File: config.mk
export PLATFORM = asap7
export DESIGN_NAME = mc_control_flat
export DESIGN_NICKNAME = d
export VERILOG_FILES = /design/src/rtl/mc_control_pkg.sv /design/src/rtl/mc_control_if.sv /design/src/rtl/mc_control_opdecode.sv /design/src/rtl/mc_control.sv /design/src/flat_wrapper.sv
export SDC_FILE = /design/constraint.sdc
export NUM_CORES = 1
export LEC_CHECK = 0
export BUFFER_PORTS_ARGS = -buffer_cell BUFx4_ASAP7_75t_R
export CORE_MARGIN = 1.2
export CORE_UTILIZATION = 45
export CORNER = TC
export DETAILED_ROUTE_END_ITERATION = 12
export GPL_TIMING_DRIVEN = 0
export PLACE_DENSITY = 0.76
export SLEW_MARGIN = 0
export SYNTH_ARGS = -nofsm -noshare
export SYNTH_HDL_FRONTEND = slang
export SYNTH_SLANG_ARGS = --single-unit
File: constraint.sdc
# times in ps, capacitances in fF
create_clock -name clk -period 370 [get_ports clk]
set_input_delay 55.5 -clock clk [delete_from_list [all_inputs] [get_ports clk]]
set_output_delay 55.5 -clock clk [all_outputs]
set_load 0.5 [all_outputs]
File: src/rtl/mc_control_pkg.sv
// mc_control_pkg: shared constants for the multi-cycle main controller.
// State encodings, opcode values, ALU operation classes, mux select codes
// and the one-hot opcode class produced by mc_opdecode.
package mc_control_pkg;

   localparam logic [3:0] S_FETCH  = 4'd0;
   localparam logic [3:0] S_DECODE = 4'd1;
   localparam logic [3:0] S_MEMADR = 4'd2;
   localparam logic [3:0] S_MEMRD  = 4'd3;
   localparam logic [3:0] S_MEMWB  = 4'd4;
   localparam logic [3:0] S_MEMWR  = 4'd5;
   localparam logic [3:0] S_EXEC   = 4'd6;
   localparam logic [3:0] S_ALUWB  = 4'd7;
   localparam logic [3:0] S_BRANCH = 4'd8;
   localparam logic [3:0] S_ADDIEX = 4'd9;
   localparam logic [3:0] S_ADDIWB = 4'd10;
   localparam logic [3:0] S_LUIEX  = 4'd11;
   localparam logic [3:0] S_JUMP   = 4'd12;

   localparam logic [5:0] OP_RTYPE = 6'd0;
   localparam logic [5:0] OP_J     = 6'd2;
   localparam logic [5:0] OP_BEQ   = 6'd4;
   localparam logic [5:0] OP_ADDI  = 6'd8;
   localparam logic [5:0] OP_LUI   = 6'd15;
   localparam logic [5:0] OP_LW    = 6'd35;
   localparam logic [5:0] OP_SW    = 6'd43;

   localparam logic [1:0] ALU_ADD   = 2'd0;
   localparam logic [1:0] ALU_SUB   = 2'd1;
   localparam logic [1:0] ALU_FUNCT = 2'd2;
   localparam logic [1:0] ALU_LUI   = 2'd3;

   localparam logic [1:0] SRCB_RT     = 2'd0;
   localparam logic [1:0] SRCB_FOUR   = 2'd1;
   localparam logic [1:0] SRCB_IMM    = 2'd2;
   localparam logic [1:0] SRCB_IMMSH2 = 2'd3;

   localparam logic [1:0] PC_ALU    = 2'd0;
   localparam logic [1:0] PC_ALUOUT = 2'd1;
   localparam logic [1:0] PC_JUMP   = 2'd2;

   typedef struct packed {
      logic rtype;
      logic mem;
      logic lw;
      logic sw;
      logic beq;
      logic addi;
      logic lui;
      logic jump;
      logic illegal;
   } op_class_t;

endpackage

File: src/rtl/mc_control_if.sv
// mc_control_if: controller <-> datapath/memory signal bundle.
// master = controller side, slave = datapath/memory side.
interface mc_control_if #(
   parameter int OPW    = 6,
   parameter int ALUOPW = 2,
   parameter int STATEW = 4
);
   logic [OPW-1:0]    opcode;
   logic              mem_ready;
   logic              mem_req;
   logic              iord;
   logic              memread;
   logic              memwrite;
   logic              irwrite;
   logic              regdst;
   logic              memtoreg;
   logic              regwrite;
   logic              alusrca;
   logic [1:0]        alusrcb;
   logic [ALUOPW-1:0] aluop;
   logic [1:0]        pcsrc;
   logic              pcwrite;
   logic              pcwritecond;
   logic [STATEW-1:0] state_o;

   modport master (
      input  opcode, mem_ready,
      output mem_req, iord, memread, memwrite, irwrite, regdst, memtoreg,
             regwrite, alusrca, alusrcb, aluop, pcsrc, pcwrite, pcwritecond,
             state_o
   );

   modport slave (
      output opcode, mem_ready,
      input  mem_req, iord, memread, memwrite, irwrite, regdst, memtoreg,
             regwrite, alusrca, alusrcb, aluop, pcsrc, pcwrite, pcwritecond,
             state_o
   );
endinterface

File: src/rtl/mc_control_opdecode.sv
// mc_opdecode: combinational opcode -> one-hot instruction class.
// MC_CONTROL_JUMP_EN: when undefined, opcode 2 decodes as illegal.
module mc_opdecode
   import mc_control_pkg::*;
#(
   parameter int OPW = 6
) (
   input  logic [OPW-1:0] opcode,
   output op_class_t      cls
);

   // Classify the opcode; anything unrecognised is illegal (NOP).
   always_comb begin
      cls = '0;
      case (opcode)
         OPW'(OP_RTYPE): cls.rtype = 1'b1;
         OPW'(OP_LW):    begin cls.mem = 1'b1; cls.lw = 1'b1; end
         OPW'(OP_SW):    begin cls.mem = 1'b1; cls.sw = 1'b1; end
         OPW'(OP_BEQ):   cls.beq   = 1'b1;
         OPW'(OP_ADDI):  cls.addi  = 1'b1;
         OPW'(OP_LUI):   cls.lui   = 1'b1;
`ifdef MC_CONTROL_JUMP_EN
         OPW'(OP_J):     cls.jump  = 1'b1;
`endif
         default:        cls.illegal = 1'b1;
      endcase
   end

endmodule

File: src/rtl/mc_control.sv
// mc_control: multi-cycle Moore main controller for the shared-ALU,
// shared-memory datapath. Stalls FETCH/MEMRD/MEMWR on mem_ready.
// MC_CONTROL_JUMP_EN: builds the JUMP state (opcode 2).
//
// state  | meaning
// FETCH  | read instruction at PC, PC+4 (commits on mem_ready)
// DECODE | read registers, precompute branch target
// MEMADR | compute rs + imm address
// MEMRD  | load read, held until mem_ready
// MEMWB  | write MDR to rt
// MEMWR  | store write, held until mem_ready
// EXEC   | R-type ALU operation
// ALUWB  | write ALUOut to rd
// BRANCH | compare rs/rt, conditional PC write
// ADDIEX | rs + imm
// ADDIWB | write ALUOut to rt (shared by addi and lui)
// LUIEX  | imm << 16
// JUMP   | PC <- jump target (optional)
module mc_control
   import mc_control_pkg::*;
#(
   parameter int OPW    = 6,
   parameter int ALUOPW = 2,
   parameter int STATEW = 4
) (
   input  logic         clk,
   input  logic         reset,
   mc_control_if.master bus
);

   logic [3:0]  state;
   logic [3:0]  state_nxt;
   op_class_t   cls;

   mc_opdecode #(.OPW(OPW)) u_opdecode (
      .opcode (bus.opcode),
      .cls    (cls)
   );

   // Next-state selection; unknown encodings fall back to FETCH.
   always_comb begin
      state_nxt = S_FETCH;
      case (state)
         S_FETCH:  state_nxt = bus.mem_ready ? S_DECODE : S_FETCH;
         S_DECODE: begin
            if (cls.rtype)        state_nxt = S_EXEC;
            else if (cls.mem)     state_nxt = S_MEMADR;
            else if (cls.beq)     state_nxt = S_BRANCH;
            else if (cls.addi)    state_nxt = S_ADDIEX;
            else if (cls.lui)     state_nxt = S_LUIEX;
`ifdef MC_CONTROL_JUMP_EN
            else if (cls.jump)    state_nxt = S_JUMP;
`else
            else if (cls.jump)    state_nxt = S_FETCH;
`endif
            else if (cls.illegal) state_nxt = S_FETCH;
         end
         S_MEMADR: begin
            if (cls.lw)           state_nxt = S_MEMRD;
            else if (cls.sw)      state_nxt = S_MEMWR;
         end
         S_MEMRD:  state_nxt = bus.mem_ready ? S_MEMWB : S_MEMRD;
         S_MEMWB:  state_nxt = S_FETCH;
         S_MEMWR:  state_nxt = bus.mem_ready ? S_FETCH : S_MEMWR;
         S_EXEC:   state_nxt = S_ALUWB;
         S_ALUWB:  state_nxt = S_FETCH;
         S_BRANCH: state_nxt = S_FETCH;
         S_ADDIEX: state_nxt = S_ADDIWB;
         S_ADDIWB: state_nxt = S_FETCH;
         S_LUIEX:  state_nxt = S_ADDIWB;
`ifdef MC_CONTROL_JUMP_EN
         S_JUMP:   state_nxt = S_FETCH;
`endif
         default:  state_nxt = S_FETCH;
      endcase
   end

   // State register with synchronous reset.
   always_ff @(posedge clk) begin
      if (reset) state <= S_FETCH;
      else       state <= state_nxt;
   end

   // Moore outputs; everything held at 0 while reset is high. The FETCH
   // commit strobes are qualified by mem_ready so a stalled fetch commits once.
   always_comb begin
      bus.mem_req     = 1'b0;
      bus.iord        = 1'b0;
      bus.memread     = 1'b0;
      bus.memwrite    = 1'b0;
      bus.irwrite     = 1'b0;
      bus.regdst      = 1'b0;
      bus.memtoreg    = 1'b0;
      bus.regwrite    = 1'b0;
      bus.alusrca     = 1'b0;
      bus.alusrcb     = SRCB_RT;
      bus.aluop       = ALUOPW'(ALU_ADD);
      bus.pcsrc       = PC_ALU;
      bus.pcwrite     = 1'b0;
      bus.pcwritecond = 1'b0;
      if (!reset) begin
         case (state)
            S_FETCH: begin
               bus.mem_req = 1'b1;
               bus.memread = 1'b1;
               bus.alusrcb = SRCB_FOUR;
               bus.irwrite = bus.mem_ready;
               bus.pcwrite = bus.mem_ready;
            end
            S_DECODE: bus.alusrcb = SRCB_IMMSH2;
            S_MEMADR: begin
               bus.alusrca = 1'b1;
               bus.alusrcb = SRCB_IMM;
            end
            S_MEMRD: begin
               bus.mem_req = 1'b1;
               bus.memread = 1'b1;
               bus.iord    = 1'b1;
            end
            S_MEMWB: begin
               bus.regwrite = 1'b1;
               bus.memtoreg = 1'b1;
            end
            S_MEMWR: begin
               bus.mem_req  = 1'b1;
               bus.memwrite = 1'b1;
               bus.iord     = 1'b1;
            end
            S_EXEC: begin
               bus.alusrca = 1'b1;
               bus.aluop   = ALUOPW'(ALU_FUNCT);
            end
            S_ALUWB: begin
               bus.regwrite = 1'b1;
               bus.regdst   = 1'b1;
            end
            S_BRANCH: begin
               bus.alusrca     = 1'b1;
               bus.aluop       = ALUOPW'(ALU_SUB);
               bus.pcwritecond = 1'b1;
               bus.pcsrc       = PC_ALUOUT;
            end
            S_ADDIEX: begin
               bus.alusrca = 1'b1;
               bus.alusrcb = SRCB_IMM;
            end
            S_ADDIWB: bus.regwrite = 1'b1;
            S_LUIEX: begin
               bus.alusrca = 1'b1;
               bus.alusrcb = SRCB_IMM;
               bus.aluop   = ALUOPW'(ALU_LUI);
            end
`ifdef MC_CONTROL_JUMP_EN
            S_JUMP: begin
               bus.pcwrite = 1'b1;
               bus.pcsrc   = PC_JUMP;
            end
`endif
            default: ;
         endcase
      end
   end

   assign bus.state_o = STATEW'(state);

endmodule

File: src/flat_wrapper.sv
// flat-port wrapper written by rule: the top's interface ports become plain ports
module mc_control_flat import mc_control_pkg::*;
#(
   parameter int OPW    = 6,
   parameter int ALUOPW = 2,
   parameter int STATEW = 4
)
  (clk, reset, bus_opcode, bus_mem_ready, bus_mem_req, bus_iord, bus_memread, bus_memwrite, bus_irwrite, bus_regdst, bus_memtoreg, bus_regwrite, bus_alusrca, bus_alusrcb, bus_aluop, bus_pcsrc, bus_pcwrite, bus_pcwritecond, bus_state_o);
  mc_control_if #(.OPW(OPW), .ALUOPW(ALUOPW), .STATEW(STATEW)) bus_i ();
  input  logic clk;
  input  logic reset;
  input wire logic [$bits(bus_i.opcode)-1:0] bus_opcode;
  input wire logic [$bits(bus_i.mem_ready)-1:0] bus_mem_ready;
  output wire logic [$bits(bus_i.mem_req)-1:0] bus_mem_req;
  output wire logic [$bits(bus_i.iord)-1:0] bus_iord;
  output wire logic [$bits(bus_i.memread)-1:0] bus_memread;
  output wire logic [$bits(bus_i.memwrite)-1:0] bus_memwrite;
  output wire logic [$bits(bus_i.irwrite)-1:0] bus_irwrite;
  output wire logic [$bits(bus_i.regdst)-1:0] bus_regdst;
  output wire logic [$bits(bus_i.memtoreg)-1:0] bus_memtoreg;
  output wire logic [$bits(bus_i.regwrite)-1:0] bus_regwrite;
  output wire logic [$bits(bus_i.alusrca)-1:0] bus_alusrca;
  output wire logic [$bits(bus_i.alusrcb)-1:0] bus_alusrcb;
  output wire logic [$bits(bus_i.aluop)-1:0] bus_aluop;
  output wire logic [$bits(bus_i.pcsrc)-1:0] bus_pcsrc;
  output wire logic [$bits(bus_i.pcwrite)-1:0] bus_pcwrite;
  output wire logic [$bits(bus_i.pcwritecond)-1:0] bus_pcwritecond;
  output wire logic [$bits(bus_i.state_o)-1:0] bus_state_o;
  assign bus_i.opcode = bus_opcode;
  assign bus_i.mem_ready = bus_mem_ready;
  assign bus_mem_req = bus_i.mem_req;
  assign bus_iord = bus_i.iord;
  assign bus_memread = bus_i.memread;
  assign bus_memwrite = bus_i.memwrite;
  assign bus_irwrite = bus_i.irwrite;
  assign bus_regdst = bus_i.regdst;
  assign bus_memtoreg = bus_i.memtoreg;
  assign bus_regwrite = bus_i.regwrite;
  assign bus_alusrca = bus_i.alusrca;
  assign bus_alusrcb = bus_i.alusrcb;
  assign bus_aluop = bus_i.aluop;
  assign bus_pcsrc = bus_i.pcsrc;
  assign bus_pcwrite = bus_i.pcwrite;
  assign bus_pcwritecond = bus_i.pcwritecond;
  assign bus_state_o = bus_i.state_o;
  mc_control #(.OPW(OPW), .ALUOPW(ALUOPW), .STATEW(STATEW)) u_core (.clk(clk), .reset(reset), .bus(bus_i));
endmodule
==> Word-level counts from Yosys, hierarchy flattened <==
Index checks and enable logic that the tools add are counted.
{ "word_totals": {"register_bits": 4, "word_cells": 71, "input_bits": 9} }
{ "classes": {"reduce_logical": 10, "eq_ne": 16, "muxes": 44} }
{ "op_table": {"columns": ["operator", "count"], "rows": [
  ["$mux W1", 29],
  ["$pmux W4 S7", 1],
  ["$mux W4", 6],
  ["$eq A4 B3 Y1 const B", 4],
  ["$eq A4 B4 Y1 const B", 4],
  ["$eq A6 B4 Y1 const B", 2],
  ["$eq A6 B6 Y1 const B", 2],
  ["$pmux W2 S3", 2],
  ["$mux W3", 3],
  ["$reduce_or A3 Y1", 3],
  ["$eq A4 B2 Y1 const B", 2],
  ["$reduce_or A2 Y1", 4],
  ["$eq A6 B3 Y1 const B", 1],
  ["$logic_not A6 Y1", 1],
  ["$mux W2", 3],
  ["$reduce_or A5 Y1", 1],
  ["$eq A4 B1 Y1 const B", 1],
  ["$logic_not A4 Y1", 1]
]} }

==> Longest topological paths before layout <==
Gate-level depths: netlist (run 1).
{ "depth": {"depth_word": 8, "depth_mapped": 6, "depth_no_buf": 5} }

==> Cells and area by module <==
A second synthesis (run 1) with hierarchy kept.
{ "hier_totals": {"cells_unflattened": 111, "area_unflattened_um2": 11.227} }
{ "by_module_without_submodules": {"columns": ["mod", "n_inst", "area_each_um2", "cells_per_inst"], "rows": [
  ["mc_control", 1, 9.054, 84],
  ["mc_opdecode", 1, 2.172, 27]
]} }

==> Least setup slack after synthesis (run 1) <==
OpenSTA, ideal clock, no wires.
{ "synth_timing": {"kind": "register to output", "startpoint": "reg u_core.state[0] (netlist: u_core.bus.state_o[0])", "endpoint": "out bus_alusrcb[1]", "n_path_buf": 1, "path_slack_ps": 123.0, "required_ps": 314.5, "arrival_time_ps": 191.5, "stages_incl_launch_ff": 5, "path_cell_list": "DFFHQNx1 BUFx2 OR3x1 OA211x2 NOR2x1"} }
{ "synth_via": {"elab_chain_len": 4, "elab_cells_between_ends": 8, "cone_classes": "eq/ne: 4; mux: 2; reduce/logical: 2"} }
{ "synth_lines": {"columns": ["element", "line_no", "source"], "rows": [
  ["start: declaration", "mc_control.sv:31", "logic [3:0] state;"],
  ["start signal: assignment", "mc_control.sv:81", "else state <= state_nxt;"],
  ["$eq A4 B2 Y1 / $eq A4 B4 Y1 (equally long branches)", "mc_control.sv:102", "case (state)"],
  ["$reduce_or A3 Y1 (no line)", null, null],
  ["$pmux W2 S3 (*)", "mc_control.sv:102", null],
  ["$mux W2 (*)", "mc_control.sv:101", "if (!reset) begin"],
  ["end: declaration", "flat_wrapper.sv:23", "output wire logic [$bits(bus_i.alusrcb)-1:0] bus_alusrcb;"]
]} }
Mark *: on every way between the ends. The rest lies on a longest branch, timed or not.

==> Worst setup path in the final report (run 1) <==
Ends and elaborated chain as after synthesis.

==> results of run 1 <==
cell usage after synthesis (all sizes together):
master and instances:
NOR2 2, OA21 4, OR2 2, OA33 1, BUF 7, INV 10, XOR2 2, OAI21 1
AOI21 3, TIELO 1, OR3 5, DFFHQN 4, AO21 6, AOI211 1, AND4 3, AND3 9
OA211 1, AO221 2, XNOR2 1, NAND2 6, OR5 2, OR4 6, AND5 1, AND2 4
worst reg2reg max path: cells and delay by family, from the launching register on:
kind	cells	stage delay (ps)
simple gates	2	79
flops	1	65
compound gates	2	53
buf+inv	1	27
logic make-up after synthesis:
kind of cell              count (synthesis)  share of synthesized area, %
other                                     1                         0.496
DFF                                       4                          13.2
AOI/OAI and AO/OA                        19                          24.1
xor gates and xnor gates                  3                          5.45
and+or+nand+nor                          40                          42.1
buffers and inverters                    17                          14.5
per-layer routing:
layer | part of all wire (%) | global-route usage, % | up-vias
M1 | - | - | 364
M7 | 0 | 0 | -
M4 | 16 | 3.24 | 15
M6 | 0 | 0 | 0
M5 | 5.6 | 2.35 | 0
M3 | 46 | 11.7 | 65
M2 | 31 | 12.1 | 446
worst paths after layout:
kind	cells past startpoint	slack (ps)	endpoint
max	5	49	bus_alusrcb[1]
min	3	63	u_core.bus.state_o[0]
max reg2reg	5	132	u_core.bus.state_o[0]
min reg2reg	4	95	u_core.bus.state_o[2]
cell type report:
class,count,area share [%]
plain buffers,7,5.48
clock buffers,3,1.71
inverters,10,4.57
multi-input cells,62,49.5
flip-flops and latches,4,9.13
well taps,30,6.85
tie cells,1,0.342
repair buffers,28,22.4
through the flow:
stage	instance area [um2]	total power [uW]
floorplan	8.82	23.4
global placement	12.6	30.5
detailed placement	12.6	30.6
CTS	12.8	43.5
global route	12.8	45.1
finish	12.8	43.5
power by group through the flow:
| stage | Combinational [uW] | Clock, uW | Sequential (uW) |
|---|---|---|---|
| after floorplan | 9.23 | 0 | 14.1 |
| after global placement | 16.4 | 0 | 14.2 |
| after detailed placement | 16.4 | 0 | 14.2 |
| after CTS | 16.5 | 13.1 | 13.9 |
| after global routing | 17.3 | 13.9 | 14.0 |
| final | 16.4 | 13.1 | 13.9 |
==> metrics.md, run 1 <==
| Metric | Value |
|---|---|
| Outcome | completed |
| Maximum fanout along the worst path | 10 |
| Global-route usage over all layers | 6.00% |
| H-tree level count | 1 |
| Most area-consuming cells after synthesis | DFFHQNx1 13%, AND3x1 8.9%, OR4x1 6.9%, AO21x1 6.0%, NAND2x1 6.0% |
| M4 WL post-DR | 35 um |
| Setup clock skew after layout | 1.33 ps |
| Max Clk Rate | 3120 MHz |
| Final wirelength | 213 um |
| Final standard cell utilization of the core | 72.1% |
| Library cell occupying the most area in the post-synthesis netlist | DFFHQNx1 |
| Share of layout cells above drive strength 1 | 49.6% |
| Placer Congestion | 0.481 |
| Sequential share of power | 32.0% |
| Largest stage delay on the critical path | 68 ps |
| Capturing element type of the critical path | primary output |
| Die footprint | 46.6 um2 |
| Clk pwr share | 30.2% |
| Clock-pin slew of the registers on the worst-case setup and hold paths | 9 ps |
| Pre-Repair DR Iteration Count | 3 |
| Post-CTS repair timing setup buffer count | 0 |
| Drt first-iter violations | 59 |
| Maximum number of pins on one net before global-route repair | 11 |
| Path class of the lowest-slack min-delay path | in -> reg |
| Fill cell instance count of the final layout | 107 |
| Distinct cell type count of the synthesized netlist | 27 |
| Pins over their slew limit | 0 |
| Wire length of the first global-routing pass | 353 um |
| Total negative setup slack | 0 ps |
| Via count of the first global-routing pass | 866 |
| Slack of the critical path | 49.1 ps |
| Wire length on M3 | 98 um |
| Startpoint of the most critical setup path | u_core.bus.state_o[0] |
| Most common cell after layout, fill and taps aside | BUFx4 |
| Height of the chip | 6.83 um |
| Detail Route Antenna Nets | 0 |
| Sort of element at the start of the critical path | register |
| Overflow left after global routing | 0 |
| Final non-filler cell total | 145 |
| NumNets Final | 126 |
| Syn_nets | 93 |
| I/O pins | 30 |
| Areal power density over the cells | 3400 mW/mm2 |
| Final critical-path share of the clock period | 86.7% |
| Average routed wire per standard cell | 1.47 um |
| Post-DP HPWL | 177 um |
| Post-layout minimum cycle time | 321 ps |
| Hold wc startpoint | bus_opcode[2] |
| Port Buffers | 28 |
| Area delta synth->final | 44.8% |
| Chain of cells forming the critical path | BUFx2, OR3x1, OA211x2, NOR2x1, BUFx4 |
| Cell family with most CP delay | flip-flops |
| Register area share after synthesis | 13.2% |
| Master cell of the clock root buffer | BUFx2 |
| Antenna cell count | 0 |
| Final setup viols | 0 |
| Cell-internal power | 30.9 uW |
| Clock tree from TritonCTS | built |
| Routed vias | 890 |
| VDD IR-drop max | 0.992 mV |
| Worst path bufs/invs | 2 |
| Start-to-end type of the worst setup path | reg -> out |
| Required time of the critical path | 315 ps |
| Worst hold slack | 62.5 ps |
| Average size of a mapped cell | 0.105 um2 |
| Combinational share of power | 37.8% |
| Max FFs per register | 4 |
| Worst Setup Slack post-DPL | 89.7 ps |
| Slew margin rel. | 83.0% |
| Final hold violation count | 0 |
| Area fraction of the dominant cell type after synthesis | 13.2% |
| Critical-path cell with the highest stage delay | DFFHQNx1 |
| Switching power share of the total | 29.0% |
| Resized cells post-CTS | 0 |
| Detail-routed via count per cell | 6.14 |
| Detailed-routing wirelength on M2 | 67 um |
| Beginning of the worst register-to-register path | u_core.bus.state_o[2] |
| Row count | 15 |
| Yosys warning count | 1 |
| Leakage power summed over all cells | 0.0145 uW |
| Total instance count after detailed placement | 142 |
| Standard cell core area | 17.7 um2 |
| Data arrival time of the worst path | 265 ps |
| Unrepaired setup endpoints after global routing | false |
| Net Switching | 12.6 uW |
| Most used cells in the layout excluding fill and tap cells | 28 x BUFx4, 9 x BUFx2, 9 x AND3x1 |
| Storage element area | 1.17 um2 |
| Clock Sinks | 4 |
| Slew at the pin closest to its max-slew limit | 54.5 ps |
| Area of the multi-input gates | 6.33 um2 |
| Effective utilization at floorplan | 49.8% |
| Die boundary width | 6.83 um |
| Total CTS buffers | 3 |
| Maximum number of buffers from clock root to sink | 2 |
| Number of buffers inserted by hold repair at cts | 0 |
| Cells after synthesis | 84 |
| Max-cap violation count | 0 |
| Source-to-sink clock delay at the later pin of the worst-skew pair | 35 ps |
| DRC violation count after routing | 0 |
| Cell area after synthesis | 8.82 um2 |
| Total of flip-flops plus latches after synthesis | 4 |
No activity file was read; power rests on OpenSTA's default activity.
==> inputs of run 2 (changes only) <==
PLACE_DENSITY = not set   (was 0.76)
PLACE_DENSITY_LB_ADDON = 0.1   (was not set)
==> run 2 against run 1 <==
  * First-iteration DRC count decreased by 56%
  * Count of clock-buffer cells in the layout did not move
  * Design area did not move
  * Combinational power about the same
  * Utilization is the same
  * Via count fell by 0.90%
  * Non-clock buffer count is the same
  * Sequential power about the same
  * Wire length shrank 4.2%
  * Register-to-register slack improved by 3 ps
  * Cell count unchanged
  * Clock skew is 0.11 ps higher
  * Largest cell class unchanged
==> metrics.md, run 2 (same netlist as run 1, synthesis figures left out) <==
| Metric | Value |
|---|---|
| Slew at the pin closest to its max-slew limit | 52.1 ps (-2.43 ps) |
| Total negative setup slack | 0 ps (unchanged) |
| Area of the multi-input gates | 6.33 um2 (unchanged) |
| Number of buffers inserted by hold repair at cts | 0 (unchanged) |
| Max FFs per register | 4 (unchanged) |
| Final wirelength | 204 um (-4.2%) |
| Pre-Repair DR Iteration Count | 2 (-1) |
| Post-DP HPWL | 169 um (-4.4%) |
| Overflow left after global routing | 0 (unchanged) |
| Hold wc startpoint | bus_opcode[2] |
| Standard cell core area | 17.7 um2 (unchanged) |
| Average routed wire per standard cell | 1.41 um (-4.2%) |
| Final standard cell utilization of the core | 72.1% (unchanged) |
| M4 WL post-DR | 26 um (-26%) |
| Setup slack, reg-to-reg | 135 ps (+3 ps) |
| Pins over their slew limit | 0 (unchanged) |
| Max Clk Rate | 3140 MHz (+0.88%) |
| Maximum number of buffers from clock root to sink | 2 (unchanged) |
| H-tree level count | 1 (unchanged) |
| Start-to-end type of the worst setup path | reg -> out |
| DRC violation count after routing | 0 (unchanged) |
| Path class of the lowest-slack min-delay path | in -> reg |
| Resized cells post-CTS | 0 (unchanged) |
| Final hold violation count | 0 (unchanged) |
| Die boundary width | 6.83 um (unchanged) |
| Data arrival time of the worst path | 263 ps (-3 ps) |
| Net Switching | 12.5 uW (-1.2%) |
| Worst hold slack | 62.9 ps (+0.417 ps) |
| Antenna cell count | 0 (unchanged) |
| Number of cell instances on the worst register-to-register path | 5 (unchanged) |
| Source-to-sink clock delay at the later pin of the worst-skew pair | 34 ps (about the same) |
| Sort of element at the start of the critical path | register |
| Clock tree from TritonCTS | built |
| Combinational share of power | 37.8% (about the same) |
| Switching power share of the total | 28.7% (-0.25 points) |
| Outcome | completed |
| VDD IR-drop max | 0.630 mV (-36%) |
| Port Buffers | 28 (unchanged) |
| Fill cell instance count of the final layout | 114 (+6.5%) |
| Final setup viols | 0 (unchanged) |
| Terminus of the critical flop-to-flop path | u_core.bus.state_o[0] |
| Clock Sinks | 4 (unchanged) |
| Maximum fanout along the worst path | 10 (unchanged) |
| Hold Path Sink | u_core.bus.state_o[0] |
| Total CTS buffers | 3 (unchanged) |
| Unrepaired setup endpoints after global routing | false |
| Height of the chip | 6.83 um (unchanged) |
| Wire length of the first global-routing pass | 349 um (-1.1%) |
| Wire length on M3 | 95 um (-3.1%) |
| Placer Congestion | 0.467 (-3.0%) |
| Detailed-routing wirelength on M2 | 72 um (+7.5%) |
| Clock-pin slew of the registers on the worst-case setup and hold paths | 10 ps (about the same) |
| Maximum number of pins on one net before global-route repair | 11 (unchanged) |
| Leakage power summed over all cells | 0.0145 uW (unchanged) |
| Capturing element type of the critical path | primary output |
| Effective utilization at floorplan | 49.8% (unchanged) |
| WHS Path Cells | 3 (unchanged) |
| Areal power density over the cells | 3390 mW/mm2 (-0.34%) |
| Final critical-path share of the clock period | 86.0% (-0.75 points) |
| Area delta synth->final | 44.8% (unchanged) |
| Post-CTS repair timing setup buffer count | 0 (unchanged) |
| Detail Route Antenna Nets | 0 (unchanged) |
| Most used cells in the layout excluding fill and tap cells | 28 x BUFx4, 9 x BUFx2, 9 x AND3x1 |
| Storage element area | 1.17 um2 (unchanged) |
| Most common cell after layout, fill and taps aside | BUFx4 |
| NumNets Final | 126 (unchanged) |
| Die footprint | 46.6 um2 (unchanged) |
| Slew margin rel. | 83.7% (+0.76 points) |
| Cell-internal power | 30.9 uW (about the same) |
| Clk pwr share | 30.1% (about the same) |
| Drt first-iter violations | 26 (-56%) |
| I/O pins | 30 (unchanged) |
| Setup clock skew after layout | 1.44 ps (+0.114 ps) |
| Row count | 15 (unchanged) |
| Max-cap violation count | 0 (unchanged) |
| Master cell of the clock root buffer | BUFx2 |
| Via count of the first global-routing pass | 863 (-0.35%) |
| Post-layout minimum cycle time | 318 ps (-2.79 ps) |
| Routed vias | 882 (-0.90%) |
| Detail-routed via count per cell | 6.08 (-0.90%) |
| Total power draw | 43.3 uW (-0.34%) |
| Global-route usage over all layers | 5.74% (-0.27 points) |
| Share of layout cells above drive strength 1 | 49.6% (unchanged) |
| Required time of the critical path | 315 ps (about the same) |
| Sequential share of power | 32.1% (about the same) |
| Beginning of the worst register-to-register path | u_core.bus.state_o[2] |
-- run 2: cell counts in the layout (fill, tap and decap cells not counted) --
Identical to the previous run, type by type.
-- run 2: critical path: stages, from the launching register on --
cell and delay, ps:
DFFHQNx1 67, BUFx2 41, OR3x1 43, OA211x2 43, NOR2x1 10, BUFx4 23
-- run 2: final cells by class --
class / count / area share, %
Buffer: 7 / 5.48
Tap cell: 30 / 6.85
Tie cell: 1 / 0.342
Clock buffer: 3 / 1.71
Sequential cell: 4 / 9.13
Timing Repair Buffer: 28 / 22.4
Multi-Input combinational cell: 62 / 49.5
Inverter: 10 / 4.57
-- run 2: how the worst max path moves through the flow --
stage,cells after the start,to,startpoint
2_1_floorplan,4,bus_alusrcb[1],u_core.bus.state_o[0]
3_3_place_gp,5,bus_alusrcb[1],u_core.bus.state_o[0]
3_5_place_dp,5,bus_alusrcb[1],u_core.bus.state_o[0]
4_1_cts,5,bus_alusrcb[1],u_core.bus.state_o[0]
5_1_grt,5,bus_alusrcb[1],u_core.bus.state_o[0]
6_report,5,bus_alusrcb[1],u_core.bus.state_o[0]
-- run 2: power by group through the flow --
stage          Combinational (uW)  Sequential, uW  Clock, uW
4_1_cts                      16.4            13.9       13.0
3_5_place_dp                 16.4            14.2          0
5_1_grt                      17.4            13.9       13.7
2_1_floorplan                9.23            14.1          0
6_report                     16.4            13.9       13.1
3_3_place_gp                 16.3            14.2          0
-- run 2: through the flow --
step | setup WS (ps) | instances | cell area, um2
6_report | 51.9 | 145 | 12.8
5_1_grt | 42.7 | 145 | 12.8
4_1_cts | 52.7 | 145 | 12.8
3_5_place_dp | 90.1 | 142 | 12.6
3_3_place_gp | 90.4 | 142 | 12.6
2_1_floorplan | 123 | 84 | 8.82
-- run 2: per-layer routing --
| layer | share of wire, % | track usage (%) | vias to the layer above |
|---|---|---|---|
| M1 | - | - | 364 |
| M2 | 35 | 12.6 | 449 |
| M3 | 47 | 11.1 | 53 |
| M4 | 13 | 2.38 | 16 |
| M5 | 4.4 | 1.86 | 0 |
| M6 | 0 | 0 | 0 |
| M7 | 0 | 0 | - |
==> inputs of run 3 (changes only) <==
CORE_UTILIZATION = 51   (was 45)
CTS_CLUSTER_DIAMETER = 30   (was not set)
==> run 3 against run 2 <==
  * Wire length rose by 6.4%
  * Critical endpoint unchanged
  * First-iteration DRC count fell by 54%
  * Cell count fell by 1.4%
==> metrics.md, run 3 (same netlist as run 1, synthesis figures left out) <==
| Metric | Value |
|---|---|
| Max FFs per register | 4 (unchanged) |
| Standard cell core area | 15.5 um2 (-12%) |
| Maximum number of pins on one net before global-route repair | 11 (unchanged) |
| Source-to-sink clock delay at the later pin of the worst-skew pair | 34 ps (about the same) |
| Path class of the lowest-slack min-delay path | in -> reg |
| Drt first-iter violations | 12 (-54%) |
| Dpl cell area | 12.5 um2 (-0.46%) |
| Master cell of the clock root buffer | BUFx2 |
| VDD IR-drop max | 1.17 mV (+86%) |
| Hold wc startpoint | bus_opcode[2] |
| Die footprint | 43.0 um2 (-7.7%) |
| Critical-path cell with the highest stage delay | DFFHQNx1 |
| Overflow left after global routing | 0 (unchanged) |
| Start-to-end type of the worst setup path | reg -> out |
| Grt M2 use | 14.0% (+1.4 points) |
| Post-layout minimum cycle time | 321 ps (+2.86 ps) |
| Post-route cell area | 12.7 um2 (-0.46%) |
| Final wirelength | 217 um (+6.4%) |
| Total instance count after detailed placement | 140 (-1.4%) |
| Largest stage delay on the critical path | 68 ps (about the same) |
| Effective utilization at floorplan | 56.9% (+7.1 points) |
| Final critical-path share of the clock period | 86.7% (+0.77 points) |
| Final setup viols | 0 (unchanged) |
| Data arrival time of the worst path | 265 ps (+3 ps) |
| Capturing element type of the critical path | primary output |
| Required time of the critical path | 315 ps (about the same) |
| Setup slack, reg-to-reg | 132 ps (-3 ps) |
| Pins over their slew limit | 0 (unchanged) |
| Max Clk Rate | 3120 MHz (-0.89%) |
| Max-cap violation count | 0 (unchanged) |
| Busiest metal layer after global routing | M2 |
| Number of buffers inserted by hold repair at cts | 0 (unchanged) |
| Placer Congestion | 0.504 (+7.9%) |
| Post-DP HPWL | 178 um (+5.1%) |
| Chain of cells forming the critical path | BUFx2, OR3x1, OA211x2, NOR2x1, BUFx4 |
| Via count of the first global-routing pass | 819 (-5.1%) |
| Fill cell instance count of the final layout | 78 (-32%) |
| Maximum number of buffers from clock root to sink | 2 (unchanged) |
| Antenna cell count | 0 (unchanged) |
| Startpoint of the most critical setup path | u_core.bus.state_o[0] |
| Row count | 14 (-1) |
| Storage element area | 1.17 um2 (unchanged) |
| NumNets Final | 126 (unchanged) |
| Final standard cell utilization of the core | 82.0% (+9.9 points) |
| Clock Sinks | 4 (unchanged) |
| Height of the chip | 6.56 um (-3.9%) |
| DRC violation count after routing | 0 (unchanged) |
| Detail Route Antenna Nets | 0 (unchanged) |
| Post-CTS repair timing setup buffer count | 0 (unchanged) |
| Most common cell after layout, fill and taps aside | BUFx4 |
| Die boundary width | 6.56 um (-3.9%) |
| Global-route usage over all layers | 6.53% (+0.79 points) |
| Most used cells in the layout excluding fill and tap cells | 28 x BUFx4, 9 x BUFx2, 9 x AND3x1 |
| H-tree level count | 1 (unchanged) |
| Area delta synth->final | 44.1% |
| Maximum fanout along the worst path | 10 (unchanged) |
| Total CTS buffers | 3 (unchanged) |
| Average routed wire per standard cell | 1.52 um (+7.9%) |
| Setup clock skew after layout | 1.56 ps (+0.120 ps) |
| Detail-routed via count per cell | 6.19 (+1.7%) |
| Clock tree from TritonCTS | built |
| Share of layout cells above drive strength 1 | 49.6% (unchanged) |
| Port Buffers | 28 (unchanged) |
| Routed vias | 885 (+0.34%) |
| Sort of element at the start of the critical path | register |
| Final non-filler cell total | 143 (-1.4%) |
| Wire length of the first global-routing pass | 362 um (+3.7%) |
| Resized cells post-CTS | 0 (unchanged) |
| Total negative setup slack | 0 ps (unchanged) |
| Clock-pin slew of the registers on the worst-case setup and hold paths | 10 ps (about the same) |
| Area of the multi-input gates | 6.33 um2 (unchanged) |
| Unrepaired setup endpoints after global routing | false |
| Total power draw | 43.6 uW (+0.53%) |
| Areal power density over the cells | 3430 mW/mm2 (+0.99%) |
| Outcome | completed |
| I/O pins | 30 (unchanged) |
| Slew margin rel. | 83.6% (-0.14 points) |
| Beginning of the worst register-to-register path | u_core.bus.state_o[2] |
| Final hold violation count | 0 (unchanged) |
| Global Route M4 Usage | 2.87% (+0.49 points) |
| Pre-Repair DR Iteration Count | 2 (unchanged) |
| Slew at the pin closest to its max-slew limit | 52.5 ps (+0.439 ps) |
| M3 Resource Use GR | 12.5% (+1.4 points) |
| Leakage power summed over all cells | 0.0145 uW (unchanged) |
-- run 3: metal layers --
layer | routed length (um) | share of wire [%] | vias up
M7 | 0 | 0 | -
M6 | 0 | 0 | 0
M5 | 10 | 4.6 | 0
M4 | 26 | 12 | 15
M3 | 103 | 47 | 77
M2 | 77 | 35 | 429
M1 | - | - | 364
-- run 3: through the flow --
step / setup slack, ps / hold slack, ps
6_report: 49.1 / 63.5
5_1_grt: 42.1 / 62.6
4_1_cts: 50.7 / 62.3
3_5_place_dp: 89.4 / 95.3
3_3_place_gp: 91.2 / 93.9
2_1_floorplan: 123 / 71.8
-- run 3: final cells by class --
cell class                      count  area share, %
Tap cell                           28           6.42
Clock buffer                        3           1.72
Sequential cell                     4           9.17
Tie cell                            1          0.344
Buffer                              7           5.50
Timing Repair Buffer               28           22.5
Multi-Input combinational cell     62           49.8
Inverter                           10           4.59
-- run 3: power breakdown --
group / switching, uW / total, uW / internal, uW
combinational: 7.21 / 16.6 / 9.33
sequential: 0.508 / 13.9 / 13.4
clock: 4.97 / 13.1 / 8.14
total: 12.7 / 43.6 / 30.9
-- run 3: path summary, 6_finish.rpt --
path,end,cells after the start
worst max register to register,u_core.bus.state_o[1],5
worst min-delay path,u_core.bus.state_o[0],3
worst max-delay path,bus_alusrcb[1],5
worst min register to register,u_core.bus.state_o[2],4
-- run 3: worst max-delay path: cells and delay by family (launching register included) --
| family | cells | cell delay, ps |
|---|---|---|
| AND/OR/NAND/NOR | 2 | 54 |
| AO/OA/AOI/OAI | 1 | 43 |
| flip-flops | 1 | 68 |
| buffers and inverters | 2 | 64 |
